## src/rtl/uart_tx.sv

```systemverilog
// uart_tx: 8N1 UART transmitter, BPS_PARA clocks per bit, LSB first.
// Optional even parity bit between data and stop: define UART_TX_PARITY_EN.
module uart_tx #(
    parameter int BPS_PARA = 868
) (
    input  logic       clk,
    input  logic       rst_n,
    input  logic [7:0] tx_data,
    input  logic       tx_start,
    output logic       tx_ready,
    output logic       tx_busy,
    output logic       tx_done,
    output logic       txd
);

`ifdef UART_TX_PARITY_EN
    typedef enum logic [2:0] {
        S_IDLE   = 3'd0,
        S_START  = 3'd1,
        S_DATA   = 3'd2,
        S_PARITY = 3'd3,
        S_STOP   = 3'd4
    } state_t;
`else
    typedef enum logic [2:0] {
        S_IDLE  = 3'd0,
        S_START = 3'd1,
        S_DATA  = 3'd2,
        S_STOP  = 3'd4
    } state_t;
`endif

    localparam logic [12:0] LP_BIT_LAST = 13'(BPS_PARA - 1);

    state_t      r_state;
    state_t      w_state_next;
    logic [12:0] r_baud_cnt;
    logic [2:0]  r_bit_idx;
    logic [7:0]  r_shift;
    logic        r_txd;
    logic        r_done;
    logic        w_txd_next;
    logic        w_done_next;
    logic        w_bit_end;
    logic        w_accept;
    logic        w_cnt_clr;
`ifdef UART_TX_PARITY_EN
    logic        r_parity;
`endif

    assign tx_ready  = (r_state == S_IDLE);
    assign tx_busy   = ~tx_ready;
    assign tx_done   = r_done;
    assign txd       = r_txd;

    assign w_accept  = tx_start && tx_ready;
    assign w_bit_end = (r_baud_cnt == LP_BIT_LAST);
    // Counter restarts at every bit boundary and whenever the FSM is
    // (or is about to be) idle, so each bit gets a full BPS_PARA cycles.
    assign w_cnt_clr = (r_state == S_IDLE) || w_bit_end ||
                       (w_state_next == S_IDLE);

    // State register.
    always_ff @(posedge clk or negedge rst_n) begin
        if (!rst_n) begin
            r_state <= S_IDLE;
        end else begin
            r_state <= w_state_next;
        end
    end

    // Next state, plus the line level and done flag for the next cycle.
    always_comb begin
        w_state_next = r_state;
        w_txd_next   = r_txd;
        w_done_next  = 1'b0;
        case (r_state)
            S_IDLE: begin
                w_txd_next = 1'b1;
                if (tx_start) begin
                    w_state_next = S_START;
                    w_txd_next   = 1'b0;
                end
            end
            S_START: begin
                if (w_bit_end) begin
                    w_state_next = S_DATA;
                    w_txd_next   = r_shift[0];
                end
            end
            S_DATA: begin
                if (w_bit_end) begin
                    if (r_bit_idx == 3'd7) begin
`ifdef UART_TX_PARITY_EN
                        w_state_next = S_PARITY;
                        w_txd_next   = r_parity;
`else
                        w_state_next = S_STOP;
                        w_txd_next   = 1'b1;
`endif
                    end else begin
                        w_txd_next = r_shift[1];
                    end
                end
            end
`ifdef UART_TX_PARITY_EN
            S_PARITY: begin
                if (w_bit_end) begin
                    w_state_next = S_STOP;
                    w_txd_next   = 1'b1;
                end
            end
`endif
            S_STOP: begin
                w_txd_next = 1'b1;
                if (w_bit_end) begin
                    w_state_next = S_IDLE;
                    w_done_next  = 1'b1;
                end
            end
            default: begin
                w_state_next = S_IDLE;
                w_txd_next   = 1'b1;
            end
        endcase
    end

    // Registered line output and completion pulse.
    always_ff @(posedge clk or negedge rst_n) begin
        if (!rst_n) begin
            r_txd  <= 1'b1;
            r_done <= 1'b0;
        end else begin
            r_txd  <= w_txd_next;
            r_done <= w_done_next;
        end
    end

    // Baud counter: 0..BPS_PARA-1 within each bit, held at 0 when idle.
    always_ff @(posedge clk or negedge rst_n) begin
        if (!rst_n) begin
            r_baud_cnt <= 13'd0;
        end else if (w_cnt_clr) begin
            r_baud_cnt <= 13'd0;
        end else begin
            r_baud_cnt <= r_baud_cnt + 13'd1;
        end
    end

    // Data bit index; wraps 7->0 as the last data bit ends.
    always_ff @(posedge clk or negedge rst_n) begin
        if (!rst_n) begin
            r_bit_idx <= 3'd0;
        end else if (r_state != S_DATA) begin
            r_bit_idx <= 3'd0;
        end else if (w_bit_end) begin
            r_bit_idx <= r_bit_idx + 3'd1;
        end
    end

    // Byte latched on accept, shifted right so bit 0 is always on deck.
    always_ff @(posedge clk or negedge rst_n) begin
        if (!rst_n) begin
            r_shift <= 8'd0;
        end else if (w_accept) begin
            r_shift <= tx_data;
        end else if (r_state == S_DATA && w_bit_end) begin
            r_shift <= {1'b0, r_shift[7:1]};
        end
    end

`ifdef UART_TX_PARITY_EN
    // Even parity of the latched byte; computed once since the
    // shift register no longer holds all bits by the parity slot.
    always_ff @(posedge clk or negedge rst_n) begin
        if (!rst_n) begin
            r_parity <= 1'b0;
        end else if (w_accept) begin
            r_parity <= ^tx_data;
        end
    end
`endif

endmodule
```

## config.mk

```make
export PLATFORM = asap7
export DESIGN_NAME = uart_tx
export DESIGN_NICKNAME = d
export VERILOG_FILES = /design/src/rtl/uart_tx.sv
export SDC_FILE = /design/constraint.sdc
export NUM_CORES = 1
export LEC_CHECK = 0
export BUFFER_PORTS_ARGS = -buffer_cell BUFx2_ASAP7_75t_R
export CAP_MARGIN = 20
export CORE_MARGIN = 1.5
export CORE_UTILIZATION = 41
export CORNER = BC
export DETAILED_ROUTE_END_ITERATION = 16
export PLACE_DENSITY_LB_ADDON = 0.3
export SLEW_MARGIN = 15
export SYNTH_ARGS = -nofsm -noshare
export SYNTH_HDL_FRONTEND = slang
export SYNTH_SLANG_ARGS = --single-unit
```

## constraint.sdc

```tcl
# times in ps, capacitances in fF
create_clock -name clk -period 365 [get_ports clk]
set_input_delay 36.5 -clock clk [delete_from_list [all_inputs] [get_ports clk]]
set_output_delay 36.5 -clock clk [all_outputs]
set_load 1 [all_outputs]
```

Word level (Yosys, flattened, before mapping)
Index checks and enable logic that the tools add are counted.
- register bits: 29
- latch bits: 0
- RAM bits: 0
- bits in read-only memories: 0
- output and inout port bits: 4
- word-level logic and storage cells: 44
- memories: 0
- $add $sub $neg: 2
- multiply operators: 0
- divide/modulo/power cells: 0
- $lt $le $gt $ge: 0
- equal/unequal tests: 8
- shift-type cells: 0
- multiplexer cells: 18
- bitwise operators: 1
- reduce and logical (&&, ||, !) cells: 9
- operators by type and width (operator ; number):
    3-bit two-way mux ; 7
    8-bit two-way mux ; 2
    13-bit by 1-bit adder with 13-bit output (second input constant) ; 1
    13-bit by 10-bit equality test with 1-bit output (second input constant) ; 1
    13-bit two-way mux ; 1
    3-bit one-hot mux with 4 select lines ; 1
    3-bit equality test (second input constant) ; 2
    3-bit logical NOT ; 2
    1-bit two-way mux ; 6
    2-bit != test (second input constant) ; 2
    2-bit nonzero test ; 2
    3-bit by 1-bit adder with 3-bit output (second input constant) ; 1
    3-bit by 1-bit equality test with 1-bit output (second input constant) ; 1
    3-bit by 2-bit equality test with 1-bit output (second input constant) ; 1
    3-bit by 2-bit != test with 1-bit output (second input constant) ; 1
    1-bit one-hot mux with 3 select lines ; 1
    1-bit logical AND ; 2
    1-bit logical OR ; 2
    2-bit AND reduction ; 1
    1-bit inverter ; 1

Longest topological paths before layout
Gate-level depths: netlist of run 1.
- word-level depth: 7
- depth in mapped cells: 6
- mapped depth without buffers: 4

Worst setup path after synthesis of run 1
No wires, ideal clock.
- kind: register to register
- start point: register r_baud_cnt[0]
- end point: register r_baud_cnt[10]
- library setup time: 14.6 ps
- data arrival time: 180.3 ps
- required time: 350.4 ps
- setup slack: 170.0 ps
- cell stages (with the launch flop): 6
- buffers on the path: 1
- cell sequence: DFFASRHQNx1 > OR5x1 > BUFx3 > OR4x2 > XOR2x2 > AND2x2
- word-level cells in the longest chain between the ends: 6
- elaborated cells on any way between the ends: 10
- classes of those cells: add/sub: 1; eq/ne: 1; mux: 5; reduce/logical: 3
- RTL lines (item ; RTL line ; RTL):
    from (decl) ; 37 ; logic [12:0] r_baud_cnt;
    from (signal assigned) ; 146 ; r_baud_cnt <= r_baud_cnt + 13'd1;
    13-bit by 10-bit equality test with 1-bit output ; 57 ; assign w_bit_end = (r_baud_cnt == LP_BIT_LAST);
    3-bit two-way mux, on equally long branches ; 116, 86, 92 ;
    3-bit one-hot mux with 4 select lines ; 77 ; case (r_state)
    3-bit logical NOT ; 61 ; (w_state_next == S_IDLE);
    1-bit logical OR ; 60 ; assign w_cnt_clr = (r_state == S_IDLE) || w_bit_end ||
    13-bit two-way mux * ; 143 ; end else if (w_cnt_clr) begin
Every way passes the cells marked *; elsewhere a longest branch is shown, timed or not.
A chain may end at the register's enable or synchronous reset.

Final worst setup path of run 1
- start point: register r_state[2]
- end point: output tx_busy
- word-level cells in the longest chain between the ends: 2
- RTL lines (item ; RTL line ; RTL):
    from (decl) ; 35 ; state_t r_state;
    from (signal assigned) ; 68 ; r_state <= w_state_next;
    3-bit logical NOT ; 51 ; assign tx_ready = (r_state == S_IDLE);
    1-bit inverter ; 52 ; assign tx_busy = ~tx_ready;
    to (decl) ; 11 ; output logic tx_busy,
No other way between the ends.

==> results of run 1 <==
## synthesized netlist by cell type
| cell | n | area (um^2) |
|---|---|---|
| DFFASRHQNx1 | 29 | 11.0 |
| NAND2x1 | 16 | 1.40 |
| AND3x1 | 15 | 1.31 |
| INVx1 | 11 | 0.481 |
| OAI21x1 | 11 | 1.28 |
| AND4x1 | 10 | 1.02 |
| AO32x1 | 9 | 1.05 |
| BUFx2 | 9 | 0.656 |
| OA31x2 | 8 | 1.75 |
| OR3x1 | 8 | 0.700 |
| AND2x2 | 6 | 0.525 |
| OR2x2 | 4 | 0.350 |
| XOR2x2 | 4 | 0.642 |
| AO21x1 | 3 | 0.262 |
| AOI21x1 | 2 | 0.233 |
| BUFx3 | 2 | 0.175 |
| NOR2x1 | 2 | 0.175 |
| OA211x2 | 2 | 0.233 |
| OR2x4 | 2 | 0.233 |
| OR3x4 | 2 | 0.262 |
| OR4x1 | 2 | 0.204 |
| AND3x2 | 1 | 0.102 |
| AND5x1 | 1 | 0.117 |
| AO31x2 | 1 | 0.233 |
| AOI221x1 | 1 | 0.204 |
| OA21x2 | 1 | 0.102 |
| OA22x2 | 1 | 0.146 |
| OR4x2 | 1 | 0.117 |
| OR5x1 | 1 | 0.117 |
| TIEHIx1 | 1 | 0.0437 |
## cells by family after synthesis
family	Yosys count	synth area share, %
xor+xnor	4	2.55
simple gates	71	26.4
compound gates	39	21.9
buf+inv	22	5.22
other cells	1	0.174
flops	29	43.8
## final timing paths
path	startpoint	endpoint	depth (start not counted)
worst max-delay path	r_state[2]$_DFF_PN0_	tx_busy	3
worst min-delay path	tx_data[3]	r_shift[3]$_DFFE_PN0P_	3
worst max register to register	r_baud_cnt[0]$_DFF_PN0_	r_baud_cnt[10]$_DFF_PN0_	4
worst min register to register	r_shift[0]$_DFFE_PN0P_	r_shift[0]$_DFFE_PN0P_	2
max in group asynchronous	rst_n	txd$_DFFE_PN1P_	1
min in group asynchronous	rst_n	r_state[0]$_DFF_PN0_	1
## cell usage in the layout, fill, tap and decap left out, types with 2 or more instances in the layout
master        n
AO21x1        3
OA31x2        8
BUFx2        19
OR4x1         2
NAND2x1      16
AND4x1       10
AND2x2        6
OAI21x1      11
TIEHIx1      29
OR2x2         4
OA211x2       2
OR3x1         8
AND3x1       15
AO32x1        9
DFFASRHQNx1  29
OR3x4         2
AOI21x1       2
BUFx8         2
OR2x4         2
NOR2x1        2
INVx1        11
XOR2x2        4
## power groups by stage
| stage | logic [mW] | clock network, mW | registers [mW] |
|---|---|---|---|
| after global placement | 0.130 | 0 | 0.150 |
| after CTS | 0.131 | 0.104 | 0.147 |
| final | 0.130 | 0.103 | 0.147 |
| after global routing | 0.136 | 0.108 | 0.149 |
| after detailed placement | 0.131 | 0 | 0.150 |
| after floorplan | 0.120 | 0 | 0.145 |
## state kept, by name (all words and copies together), names as in the netlist
| signal | flops |
|---|---|
| r_baud_cnt | 13 |
| r_shift | 8 |
| r_bit_idx | 3 |
| r_state | 3 |
| tx_done | 1 |
| txd | 1 |
## cell type report
cell class              count  share of cell area, %
clock buffers               8                   3.25
inverters                  11                   1.65
multi-input cells         114                   43.9
flip-flops and latches     29                   37.8
well taps                  56                   5.61
tie cells                  29                   4.36
repair buffers             14                   3.51
## worst reg2reg max path, stage delays in order, from the launching register on
cell and delay, ps:
DFFASRHQNx1 54, OR5x1 52, OR4x2 45, XOR2x2 29
AND2x2 14
## per-stage QoR
stage | hold slack, ps | power, mW | util, % | std cells
6_report | 10.1 | 0.381 | 49.5 | 261
5_1_grt | 9.06 | 0.394 | 49.5 | 261
4_1_cts | 9.70 | 0.382 | 49.5 | 261
3_5_place_dp | 50.1 | 0.280 | 47.9 | 253
3_3_place_gp | 50.6 | 0.280 | 47.9 | 253
2_1_floorplan | 10.7 | 0.266 | - | 194
## per-layer routing
metal | vias up | part of all wire (%) | global-route usage [%]
M1 | 650 | - | -
M2 | 942 | 39 | 11.1
M3 | 89 | 48 | 9.39
M4 | 13 | 8.7 | 2.08
M5 | 0 | 3.7 | 1.75
M6 | 0 | 0 | 0
M7 | - | 0 | 0
==> results.py, run 1 <==
metrics = {
    "setup_path": {
        "slowest_stage": "DFFASRHQNx1",
        "cp_top_family": "flip-flops",
        "crit_arrival_ps": 182,
        "path_buf_inv": 2,
        "required_ps": 329,
        "crit_fanout": 14,
        "slowest_delay_ps": 74,
        "start_kind": "flop",
        "worstPathCellList": "AND3x1 > INVx1 > BUFx2",
        "path_class": "reg2out",
        "r2r_slack_ps": 158,
        "cp-end-kind": "primary output",
    },
    "power": {
        "intPower_mw": 0.246,
        "p_seq_share_pct": 38.7,
        "power.leakage_nw": 13.3,
        "ir_worst_vdd_mv": 2.92,
        "p_clk_share_pct": 27.1,
        "pwr-share-comb_pct": 34.3,
        "swShare_pct": 35.3,
        "p_sw_mw": 0.134,
        "powerDensity_nw_per_um2": 13100,
    },
    "route": {
        "dr_wl_m3_um": 211,
        "wl_m4_um": 38,
        "ant_nets": 0,
        "vias": 1694,
        "drt_wl_total_um": 436,
        "drc": 0,
        "wl_per_cell_um": 1.67,
        "vias_per_cell": 6.49,
        "drt_iter0_drc": 56,
        "first_pass_iters": 3,
        "wl_m2_um": 171,
    },
    "synthesis": {
        "syn_inst": 166,
        "yosysSeqAreaShare_pct": 43.8,
        "yosys_register_bits": 29,
        "synth.avg_cell_area_um2": 0.151,
        "syn_area_um2": 25.1,
        "ys_warn_count": 1,
        "synth_cell_types": 30,
    },
    "layout": {
        "regArea_um2": 11.0,
        "layout-drive-gt1-share_pct": 26.8,
        "syn2layout_area_growth_pct": 15.9,
        "fin_nets": 215,
        "diodes": 0,
        "fillCellCount": 317,
        "multiInputGateArea_um2": 12.8,
        "final_area_um2": 29.1,
    },
    "outcome": {
        "status": "finished, final reports clean",
    },
    "grt": {
        "grt_max_degree": 30,
        "grt_usage_pct": 4.96,
        "grt_pass1_vias": 1560,
        "grt_pass1_wl_um": 725,
        "grt_overflow_total": 0,
    },
    "clock_network": {
        "cts_hold_buffers": 0,
        "clk_latency_ps": 37,
        "cts_buffers": 5,
        "clock_sinks": 29,
        "htreeDepth": 2,
        "root_buffer": "BUFx2",
        "cts_setup_buffers": 0,
        "cts.repair.resized": 0,
        "cts_tree": "built",
        "cts_buffer_depth": 2,
        "path_clk_slew_ps": 22,
    },
    "timing": {
        "hold_viol": 0,
        "setup_violations": 0,
        "rsz0062_at_grt": "no",
        "finalWorstSetupSlack_ps": 146,
        "max_freq_mhz": 4570,
        "drv_slew": 0,
        "worst-slew-pin-transition_ps": 96.9,
        "finalSetupTns_ps": 0,
        "fin_skew_ps": 3.42,
        "fin_crit_sh_pct": 59.9,
        "period_needed_ps": 219,
        "slew_headroom_pct": 69.7,
    },
    "placement": {
        "post-place-ws_ps": 162,
        "finalWeightedCongestion": 0.559,
        "hpwl_um": 309,
        "place_area_um2": 28.2,
        "portBuffers": 14,
    },
    "floorplanning": {
        "die-height_um": 10.8,
        "ioPinCount": 15,
        "dieWidth_um": 10.8,
        "dieArea_um2": 117,
        "core_um2": 58.8,
        "std_cell_rows": 28,
        "initial_core_util_pct": 42.7,
    },
    "min_path": {
        "holdCritPathClass": "in2reg",
    },
    "run": {
        "drv_cap": 0,
    },
}
(Power assumes the default switching activity.)
==> run 2, diff against run 1 <==
- clock period: 365 -> 230 ps (I/O delays scaled with it)
==> results.py, run 2 (synthesis gave the netlist of run 1 again) <==
metrics = {
    "timing": {
        "period_needed_ps": 200,
        "slew_headroom_pct": 70.8,
        "fin_skew_ps": 3.43,
        "hold_viol": 0,
        "max_freq_mhz": 5010,
        "hold_slack_ps": 6.17,
        "rsz0062_at_grt": "no",
        "worst-slew-pin-transition_ps": 93.3,
        "finalSetupTns_ps": 0,
        "drv_slew": 0,
        "finalWorstSetupSlack_ps": 30.3,
        "fin_crit_sh_pct": 86.8,
        "setup_violations": 0,
    },
    "power": {
        "power.leakage_nw": 14.4,
        "intPower_mw": 0.400,
        "pwr-share-comb_pct": 35.7,
        "p_seq_share_pct": 37.7,
        "ir_worst_vdd_mv": 5.13,
        "finalPower_mw": 0.615,
        "powerDensity_nw_per_um2": 20300,
        "p_clk_share_pct": 26.6,
        "swShare_pct": 35.0,
        "p_sw_mw": 0.215,
    },
    "floorplanning": {
        "std_cell_rows": 28,
        "core_um2": 58.8,
        "dieArea_um2": 117,
        "ioPinCount": 15,
        "initial_core_util_pct": 42.7,
        "dieWidth_um": 10.8,
        "die-height_um": 10.8,
    },
    "grt": {
        "grt_pass1_vias": 1680,
        "grt_usage_pct": 5.14,
        "grt_pass1_wl_um": 768,
        "grt_overflow_total": 0,
        "grt_max_degree": 30,
    },
    "clock_network": {
        "htreeDepth": 2,
        "cts_hold_buffers": 9,
        "cts_buffers": 5,
        "clk_latency_ps": 37,
        "root_buffer": "BUFx2",
        "clock_sinks": 29,
        "cts_buffer_depth": 2,
        "cts_tree": "built",
        "cts.repair.resized": 0,
        "path_clk_slew_ps": 21,
        "cts_setup_buffers": 0,
    },
    "route": {
        "vias_per_cell": 6.37,
        "drt_iter0_drc": 42,
        "vias": 1752,
        "ant_nets": 0,
        "drc": 0,
        "first_pass_iters": 4,
        "drt_wl_total_um": 452,
        "wl_per_cell_um": 1.64,
    },
    "setup_path": {
        "crit_fanout": 10,
        "cp-end-kind": "primary output",
        "path_class": "reg2out",
        "crit_arrival_ps": 177,
        "start_kind": "flop",
        "required_ps": 207,
    },
    "layout": {
        "diodes": 0,
        "fin_nets": 229,
        "final_cell_mix": "DFFASRHQNx1, TIEHIx1, BUFx2",
        "top_register": "r_baud_cnt",
        "syn2layout_area_growth_pct": 20.3,
        "layout-drive-gt1-share_pct": 31.5,
        "largest_reg_flops": 13,
        "reg_top3": "r_baud_cnt: 13 flops, r_shift: 8 flops",
        "final_area_um2": 30.2,
        "fillCellCount": 307,
    },
    "placement": {
        "hpwl_um": 328,
        "portBuffers": 14,
        "finalWeightedCongestion": 0.539,
        "post-place-ws_ps": 39.8,
        "place_area_um2": 28.6,
    },
    "outcome": {
        "status": "finished, final reports clean",
    },
    "run": {
        "drv_cap": 0,
    },
    "min_path": {
        "holdCritPathClass": "in2reg",
    },
}
-- run 2: changes by cell type in the layout (fill, tap and decap cells not counted) --
cell | before | now
BUFx3 | 0 | 5
BUFx2 | 19 | 28
-- run 2: power groups by stage --
| stage | clock network [mW] | logic (mW) | registers [mW] |
|---|---|---|---|
| after global routing | 0.171 | 0.231 | 0.235 |
| after detailed placement | 0 | 0.216 | 0.237 |
| after floorplan | 0 | 0.191 | 0.231 |
| final | 0.164 | 0.219 | 0.232 |
| after global placement | 0 | 0.214 | 0.236 |
| after CTS | 0.166 | 0.220 | 0.232 |
-- run 2: metrics by stage --
| step | utilization (%) | instances |
|---|---|---|
| 2_1_floorplan | - | 194 |
| 3_3_place_gp | 48.7 | 258 |
| 3_5_place_dp | 48.7 | 258 |
| 4_1_cts | 51.4 | 275 |
| 5_1_grt | 51.4 | 275 |
| 6_report | 51.4 | 275 |
-- run 2: worst paths after layout --
| check | startpoint | endpoint | slack [ps] | depth (start not counted) |
|---|---|---|---|---|
| max in group asynchronous | rst_n | txd$_DFFE_PN1P_ | 175 | 2 |
| worst max-delay path | r_state[0]$_DFF_PN0_ | tx_busy | 30 | 4 |
| worst min-delay path | tx_start | r_shift[7]$_DFFE_PN0P_ | 6 | 2 |
| min in group asynchronous | rst_n | r_shift[4]$_DFFE_PN0P_ | 10 | 2 |
| worst min register to register | r_shift[3]$_DFFE_PN0P_ | r_shift[3]$_DFFE_PN0P_ | 51 | 2 |
| worst max register to register | r_baud_cnt[5]$_DFF_PN0_ | r_baud_cnt[11]$_DFF_PN0_ | 35 | 4 |
-- run 2: area by class of cell --
type | count | area, um^2 | share of cell area (%)
multi-input combinational | 114 | 12.8 | 42.3
sequential | 29 | 11.0 | 36.4
timing repair buffer | 28 | 2.11 | 7.00
tap | 56 | 1.63 | 5.41
tie | 29 | 1.27 | 4.20
clock buffer | 8 | 0.948 | 3.14
inverter | 11 | 0.481 | 1.59
-- run 2: per-layer routing --
metal  wire length, um  global-route usage, %  vias to the layer above
M6                   0                      0                        0
M7                   0                      0                        -
M2                 180                   11.4                      996
M3                 231                   10.2                       60
M1                   -                      -                      678
M4                  22                   1.55                       18
M5                  18                   1.86                        0
-- run 2: worst max-delay path, stage by stage, from the launching register on --
cell and delay (ps):
DFFASRHQNx1 56, BUFx3 24, AND3x1 35, INVx1 9, BUFx2 15
==> run 3, diff against run 2 <==
- CELL_PAD_IN_SITES_DETAIL_PLACEMENT: unset -> 0
- CELL_PAD_IN_SITES_GLOBAL_PLACEMENT: unset -> 1
==> results.py, run 3 (synthesis gave the netlist of run 1 again) <==
metrics = {
    "route": {
        "first_pass_iters": 3,
        "ant_nets": 0,
        "drt_wl_total_um": 449,
        "wl_per_cell_um": 1.63,
        "drc": 0,
        "drt_iter0_drc": 41,
        "vias_per_cell": 6.42,
        "vias": 1765,
    },
    "grt": {
        "grt_usage_pct": 5.04,
        "grt_pass1_wl_um": 743,
        "grt_overflow_total": 0,
        "grt_pass1_vias": 1635,
        "grt_max_degree": 30,
    },
    "placement": {
        "finalWeightedCongestion": 0.511,
        "post-place-ws_ps": 41.8,
        "portBuffers": 14,
        "dp.cells": 258,
        "hpwl_um": 325,
    },
    "setup_path": {
        "crit_fanout": 11,
        "slowest_stage": "DFFASRHQNx1",
        "cp-end-kind": "primary output",
        "cp_top_family": "flip-flops",
        "slowest_delay_ps": 54,
        "path_buf_inv": 3,
        "start_kind": "flop",
        "worstPathCellList": "BUFx3 > AND3x1 > INVx1 > BUFx2",
        "crit_arrival_ps": 177,
        "path_class": "reg2out",
        "required_ps": 207,
    },
    "timing": {
        "drv_slew": 0,
        "period_needed_ps": 200,
        "rsz0062_at_grt": "no",
        "finalWorstSetupSlack_ps": 29.5,
        "max_freq_mhz": 4990,
        "finalSetupTns_ps": 0,
        "setup_violations": 0,
        "slew_headroom_pct": 68.5,
        "fin_crit_sh_pct": 87.2,
        "hold_viol": 0,
        "fin_skew_ps": 3.05,
        "worst-slew-pin-transition_ps": 101,
    },
    "outcome": {
        "status": "finished, final reports clean",
    },
    "layout": {
        "utilization_pct": 50.9,
        "layout-drive-gt1-share_pct": 31.5,
        "syn2layout_area_growth_pct": 19.2,
        "top_register": "r_baud_cnt",
        "final_cell_mix": "BUFx2, DFFASRHQNx1, TIEHIx1",
        "fin_nets": 229,
        "largest_reg_flops": 13,
        "reg_top3": "r_baud_cnt: 13 flops, r_shift: 8 flops",
        "final_cells": 275,
        "diodes": 0,
    },
    "power": {
        "p_sw_mw": 0.218,
        "p_seq_share_pct": 40.2,
        "intPower_mw": 0.359,
        "pwr-share-comb_pct": 38.2,
        "power.leakage_nw": 14.1,
        "powerDensity_nw_per_um2": 19300,
        "swShare_pct": 37.8,
        "ir_worst_vdd_mv": 4.64,
        "p_clk_share_pct": 21.6,
    },
    "clock_network": {
        "clk_latency_ps": 37,
        "cts_tree": "built",
        "clock_sinks": 29,
        "cts_buffer_depth": 2,
        "htreeDepth": 2,
        "root_buffer": "BUFx2",
        "cts_buffers": 5,
        "path_clk_slew_ps": 21,
        "cts_setup_buffers": 0,
        "cts_hold_buffers": 8,
        "cts.repair.resized": 0,
    },
    "floorplanning": {
        "dieWidth_um": 10.8,
        "initial_core_util_pct": 42.7,
        "core_um2": 58.8,
        "die-height_um": 10.8,
        "ioPinCount": 15,
        "std_cell_rows": 28,
        "dieArea_um2": 117,
    },
    "min_path": {
        "holdCritPathClass": "in2reg",
    },
    "run": {
        "drv_cap": 0,
    },
}
run 3: through the flow:
step           hold WS (ps)  total power, mW  cell area [um^2]
2_1_floorplan         -2.79            0.422              26.3
3_5_place_dp           39.2            0.454              28.6
3_3_place_gp           38.6            0.449              28.6
6_report               5.89            0.577              29.9
4_1_cts              0.0666            0.579              29.9
5_1_grt                3.94            0.598              29.9
run 3: worst register-to-register path: stages (launching register included):
cell and delay (ps):
DFFASRHQNx1 57, OR4x1 34, NOR2x1 34, AND5x1 36
OA21x2 16
run 3: final timing paths:
path	from	to	slack [ps]	cells past startpoint
setup / recovery	r_state[2]$_DFF_PN0_	tx_busy	30	4
min in group asynchronous	rst_n	tx_done$_DFF_PN0_	8	2
max in group asynchronous	rst_n	txd$_DFFE_PN1P_	175	2
hold reg to reg	r_shift[2]$_DFFE_PN0P_	r_shift[2]$_DFFE_PN0P_	51	2
hold / removal	tx_start	r_shift[7]$_DFFE_PN0P_	6	2
setup reg to reg	r_baud_cnt[5]$_DFF_PN0_	r_bit_idx[2]$_DFFE_PN0P_	39	4
run 3: per-layer routing:
| metal | part of all wire [%] | routed length, um | vias up | global-route usage, % |
|---|---|---|---|---|
| M7 | 0 | 0 | - | 0 |
| M6 | 0 | 0 | 0 | 0 |
| M5 | 2.7 | 12 | 0 | 1.57 |
| M4 | 8.5 | 38 | 14 | 1.80 |
| M3 | 49 | 218 | 84 | 9.55 |
| M2 | 40 | 180 | 989 | 11.7 |
| M1 | - | - | 678 | - |
run 3: area by class of cell:
cell class              count  area (um^2)
flip-flops and latches     29         11.0
fillers                   302         28.8
repair buffers             28         2.11
clock inverters             1       0.0729
inverters                  11        0.481
well taps                  56         1.63
multi-input cells         114         12.8
tie cells                  29         1.27
clock buffers               7        0.612
run 3: power by group through the flow:
stage / registers, mW / clock network [mW] / logic (mW)
after floorplan: 0.231 / 0 / 0.191
after global placement: 0.234 / 0 / 0.215
after detailed placement: 0.236 / 0 / 0.217
after CTS: 0.232 / 0.127 / 0.221
after global routing: 0.234 / 0.133 / 0.231
final: 0.232 / 0.125 / 0.220
